===== src/rtl/number_digitizer.sv =====
// number_digitizer: sequential binary-to-decimal converter (double dabble) with
// leading-zero blanking, feeding the seven-segment digit renderer.
//
// Ports:
//   clk     - sole clock, rising edge
//   rst     - synchronous, active-high reset
//   start   - request conversion of number; only honoured while idle
//   number  - unsigned binary input, captured on the accepting edge
//   busy    - high while a conversion is in progress (registered)
//   valid   - one-cycle pulse when digits has just been updated (registered)
//   digits  - packed digit array, digit i at [4i+:4], i=0 most significant;
//             value 10 marks a blanked position
module number_digitizer #(
  parameter int unsigned NUMBER_WIDTH = 8,
  // ceil(NUMBER_WIDTH * log10(2)) in integer arithmetic (log10(2) ~ 0.30103)
  localparam int unsigned DIGITS_COUNT = (NUMBER_WIDTH * 30103 + 99999) / 100000
) (
  input  logic                      clk,
  input  logic                      rst,
  input  logic                      start,
  input  logic [NUMBER_WIDTH-1:0]   number,
  output logic                      busy,
  output logic                      valid,
  output logic [4*DIGITS_COUNT-1:0] digits
);

  localparam int unsigned COUNT_W = $clog2(NUMBER_WIDTH + 1);
  localparam int unsigned BCD_W   = 4 * DIGITS_COUNT;

  typedef logic [3:0] digit_t;
  localparam digit_t EMPTY_DIGIT = 4'd10;

  typedef enum logic [1:0] {
    IDLE,
    SHIFT,
    FINISH
  } state_t;

  // Idle display pattern: everything blank except the least significant "0"
  function automatic logic [BCD_W-1:0] reset_pattern();
    logic [BCD_W-1:0] r;
    r = '0;
    for (int unsigned i = 0; i + 1 < DIGITS_COUNT; i++) begin
      r[4*i +: 4] = EMPTY_DIGIT;
    end
    return r;
  endfunction

  localparam logic [BCD_W-1:0] RESET_DIGITS = reset_pattern();

  state_t                    state_q, state_d;
  logic [NUMBER_WIDTH-1:0]   bin_q, bin_d;
  logic [BCD_W-1:0]          bcd_q, bcd_d;
  logic [COUNT_W-1:0]        count_q, count_d;
  logic                      busy_d;
  logic                      valid_d;
  logic [BCD_W-1:0]          digits_d;
  logic [BCD_W-1:0]          adj;
  logic                      lead;
  digit_t                    nib;

  // State and datapath registers
  always_ff @(posedge clk) begin
    if (rst) begin
      state_q <= IDLE;
      bin_q   <= '0;
      bcd_q   <= '0;
      count_q <= '0;
      busy    <= 1'b0;
      valid   <= 1'b0;
      digits  <= RESET_DIGITS;
    end else begin
      state_q <= state_d;
      bin_q   <= bin_d;
      bcd_q   <= bcd_d;
      count_q <= count_d;
      busy    <= busy_d;
      valid   <= valid_d;
      digits  <= digits_d;
    end
  end

  // Next-state, datapath and output logic
  always_comb begin
    state_d  = state_q;
    bin_d    = bin_q;
    bcd_d    = bcd_q;
    count_d  = count_q;
    digits_d = digits;
    valid_d  = 1'b0;
    adj      = '0;
    lead     = 1'b1;
    nib      = '0;

    case (state_q)
      IDLE: begin
        if (start) begin
          bin_d   = number;
          bcd_d   = '0;
          count_d = COUNT_W'(NUMBER_WIDTH);
          state_d = SHIFT;
        end
      end

      SHIFT: begin
        // Add-3 correction per nibble, no carry between nibbles, then shift
        adj = bcd_q;
        for (int unsigned i = 0; i < DIGITS_COUNT; i++) begin
          if (adj[4*i +: 4] >= 4'd5) begin
            adj[4*i +: 4] = adj[4*i +: 4] + 4'd3;
          end
        end
        {bcd_d, bin_d} = {adj, bin_q} << 1;
        count_d = count_q - COUNT_W'(1);
        if (count_q == COUNT_W'(1)) begin
          state_d = FINISH;
        end
      end

      FINISH: begin
        // Reverse nibble order and blank leading zeros; last digit always shown
        for (int unsigned i = 0; i < DIGITS_COUNT; i++) begin
          nib = bcd_q[4*(DIGITS_COUNT-1-i) +: 4];
          if (lead && (nib == 4'd0) && (i != DIGITS_COUNT - 1)) begin
            digits_d[4*i +: 4] = EMPTY_DIGIT;
          end else begin
            digits_d[4*i +: 4] = nib;
            lead = 1'b0;
          end
        end
        valid_d = 1'b1;
        state_d = IDLE;
      end

      default: state_d = IDLE;
    endcase

    busy_d = (state_d != IDLE);
  end

endmodule


===== config.mk =====
export PLATFORM = asap7
export DESIGN_NAME = number_digitizer
export DESIGN_NICKNAME = d
export VERILOG_FILES = /design/src/rtl/number_digitizer.sv
export SDC_FILE = /design/constraint.sdc
export NUM_CORES = 1
export LEC_CHECK = 0
export BUFFER_PORTS_ARGS = -buffer_cell BUFx2_ASAP7_75t_R
export CORE_MARGIN = 1.2
export CORE_UTILIZATION = 62
export CORNER = TC
export CTS_CLUSTER_SIZE = 25
export DETAILED_ROUTE_END_ITERATION = 12
export PLACE_DENSITY = 0.85
export SYNTH_ARGS = -nofsm -noshare
export SYNTH_HDL_FRONTEND = slang
export SYNTH_SLANG_ARGS = --single-unit

===== constraint.sdc =====
# times in ps, capacitances in fF
create_clock -name clk -period 346 [get_ports clk]
set_input_delay 51.9 -clock clk [delete_from_list [all_inputs] [get_ports clk]]
set_output_delay 51.9 -clock clk [all_outputs]
set_load 1 [all_outputs]

==> out/metrics.yaml <==
cells_and_area:
  fin_nets: 250
  fin_util_pct: 71.4
  n_fill_cell: 235
  seq_area_sq_um: 11.7
  final_cell_area_sq_um: 31.0
  multiInputGateArea_sq_um: 12.7
  layout-drive-gt1-share_pct: 30.0
  syn_to_final_growth_pct: 9.81
  diodes: 0
routing:
  dr_wl_m3_microns: 220
  drt_first_pass_iters: 2
  drt_iter0_drc: 26
  ant_nets: 0
  wirelength_microns: 464
  drc: 0
  viasPerCell: 6.76
  m4_length_microns: 45
  routedWlPerCell_microns: 1.61
  wl_m2_microns: 188
  vias: 1947
cts:
  postCtsSetupRepairBufs: 0
  cts_buffers: 5
  cts_tree: "built"
  insertion_delay_ps: 54
  cts_sinks: 40
  cts_hold_buf: 0
  path_clk_slew_ps: 36
  clk_path_buf_depth: 2
  ctsResizeCount: 0
  ctsHtreeMaxLevel: 2
  clockRootBuffer: "BUFx2"
status:
  status: "completed"
critical_path:
  cp_max_fo: 8
  critPathLaunchType: "flip-flop"
  end_kind: "flip-flop"
  crit_type: "reg -> reg"
  worstPathArrival_ps: 284
  cp_data_required_time_ps: 388
  rr_startpoint: "state_q[0]"
  critPathLaunch: "state_q[0]"
synthesis:
  syn-num-nets: 229
  ys_seq_area_share_pct: 41.3
  synth_cell_types: 32
  synth_cells: 218
  avgSynthCellArea_sq_um: 0.129
  netlist_top_cells_area: "DFFHQNx1 (41%), INVx1 (6.4%), OA211x2 (5.4%)"
  synthArstFlopShare_pct: 0
  syn_area_sq_um: 28.2
  ys_ff_latch: 40
  yosysTopAreaCellShare_pct: 41.3
  ys_warn_count: 1
  synth_area_leader_cell: "DFFHQNx1"
  synth_top_flop_cell: "DFFHQNx1"
floorplanning:
  start_util_pct: 65.1
  core-area_sq_um: 43.4
  core.rowCount: 24
  dieArea_sq_um: 83.7
  io_pins: 25
  die_h_microns: 9.15
  die-width_microns: 9.15
pwr:
  p_leak_nw: 27.8
  max-vdd-ir-drop_mv: 2.20
  finalPower_w: 0.000271
  power_per_cell_area_mw_per_mm2: 8750
sta:
  finalSetupTns_ps: 0
  finalCritPeriodShare_pct: 69.9
  hold_viol_final: 0
  skew_ps: 5.66
  worst_pin_slew_ps: 107
  timing.fmax_mhz: 4130
  holdWs_ps: 27.3
  drv_slew: 0
  max_slew_margin_pct: 66.5
  period_minus_slack_ps: 242
  setup_viol: 0
  grt_setup_unrepaired: "no"
grt:
  grt-ovfl-total: 0
  grt.total_usage_pct: 7.03
  grt_max_degree: 26
  grt_pass1_wl_microns: 786
  grt_pass1_vias: 1774
job:
  max_cap_viol_count: 0
place:
  dp_hpwl_microns: 332
  numPortBuffers: 24
  placed_area_sq_um: 30.1
  gp_congestion: 0.487
min_path:
  hp-start: "rst"
  holdCritPathClass: "in -> reg"
placed cells by master, fill, tap and decap left out:
cell type  netlist  layout
AOI21x1          4       4
BUFx4f           0       1
INVx2            4       4
OAI22x1          9       9
XNOR2x2          2       2
BUFx10           0       2
OAI21x1          4       4
AO221x1          6       6
INVx1           41      41
OA211x2         13      13
INVx5            1       1
INVx3            1       1
AO32x1           7       7
AND3x1           7       7
BUFx2            5      29
NAND2x1         13      13
NOR2x1           1       1
DFFHQNx1        40      40
OR4x1            1       1
BUFx3            5       4
OR2x2            1       1
AND2x2           5       5
AO21x1          16      16
AND3x4           1       1
OA21x2           3       3
OA33x2           3       3
OR3x1           10      10
AND4x1           4       4
AND5x1           2       2
AO22x1           2       2
AO21x2           2       2
AOI211x1         1       1
final timing paths:
| path | depth (start not counted) | end | slack [ps] |
|---|---|---|---|
| worst max-delay path | 5 | bin_q[6] | 104 |
| worst max register to register | 5 | bin_q[6] | 104 |
| worst min register to register | 2 | bcd_q[0] | 70 |
| worst min-delay path | 2 | digits[1] | 27 |
critical path, cell delays in order (launching register included):
cell      delay [ps]
DFFHQNx1          82
BUFx3             42
NAND2x1           46
OAI22x1           19
AO221x1           31
INVx1              9
final cells by class:
| class | count | area share, % |
|---|---|---|
| Multi-Input combinational cell | 117 | 41.1 |
| Sequential cell | 40 | 37.6 |
| Inverter | 47 | 7.10 |
| Timing Repair Buffer | 28 | 6.77 |
| Tap cell | 48 | 4.52 |
| Clock buffer | 8 | 2.87 |
power breakdown:
part | internal (W) | switching (W) | total, W
Combinational | 0.0000154 | 0.0000191 | 0.0000344
Clock | 0.0000441 | 0.0000445 | 0.0000886
Sequential | 0.000143 | 0.00000470 | 0.000148
metrics by stage:
stage                     instances  worst slack (ps)
after floorplan                 218               141
after global placement          280               111
after detailed placement        280               106
after CTS                       288               104
after global routing            288              96.3
final                           288               104
registers in the layout, indices dropped and copies added, names as in the netlist:
signal / count
busy: 1
bcd_q: 12
digits: 12
state_q: 2
count_q: 4
valid: 1
bin_q: 8
cell families (layout without fill, tap and decap cells):
group | count (synthesis) | count (layout) | share of synthesized area [%]
AO/OA/AOI/OAI | 70 | 70 | 29.2
buffers and inverters | 61 | 83 | 13.5
AND/OR/NAND/NOR | 45 | 45 | 14.8
flip-flops | 40 | 40 | 41.3
XOR/XNOR | 2 | 2 | 1.14
cells in the mapped netlist, types with 2 or more instances:
master	instances
AO21x2	2
BUFx2	5
INVx2	4
BUFx3	5
AO22x1	2
AO32x1	7
INVx1	41
OR3x1	10
DFFHQNx1	40
OA21x2	3
AND4x1	4
BUFx6f	2
OAI21x1	4
AND2x2	5
AO221x1	6
XNOR2x2	2
AO21x1	16
BUFx12f	2
OA211x2	13
OAI22x1	9
AND3x1	7
NAND2x1	13
AND5x1	2
AOI21x1	4
OA33x2	3
routing by layer:
metal	share of wire (%)	GRT usage (%)
M2	41	15.9
M3	47	13.2
M4	9.7	2.90
M5	1.9	2.13
M6	0	0
M7	0	0
(Power assumes the default switching activity.)
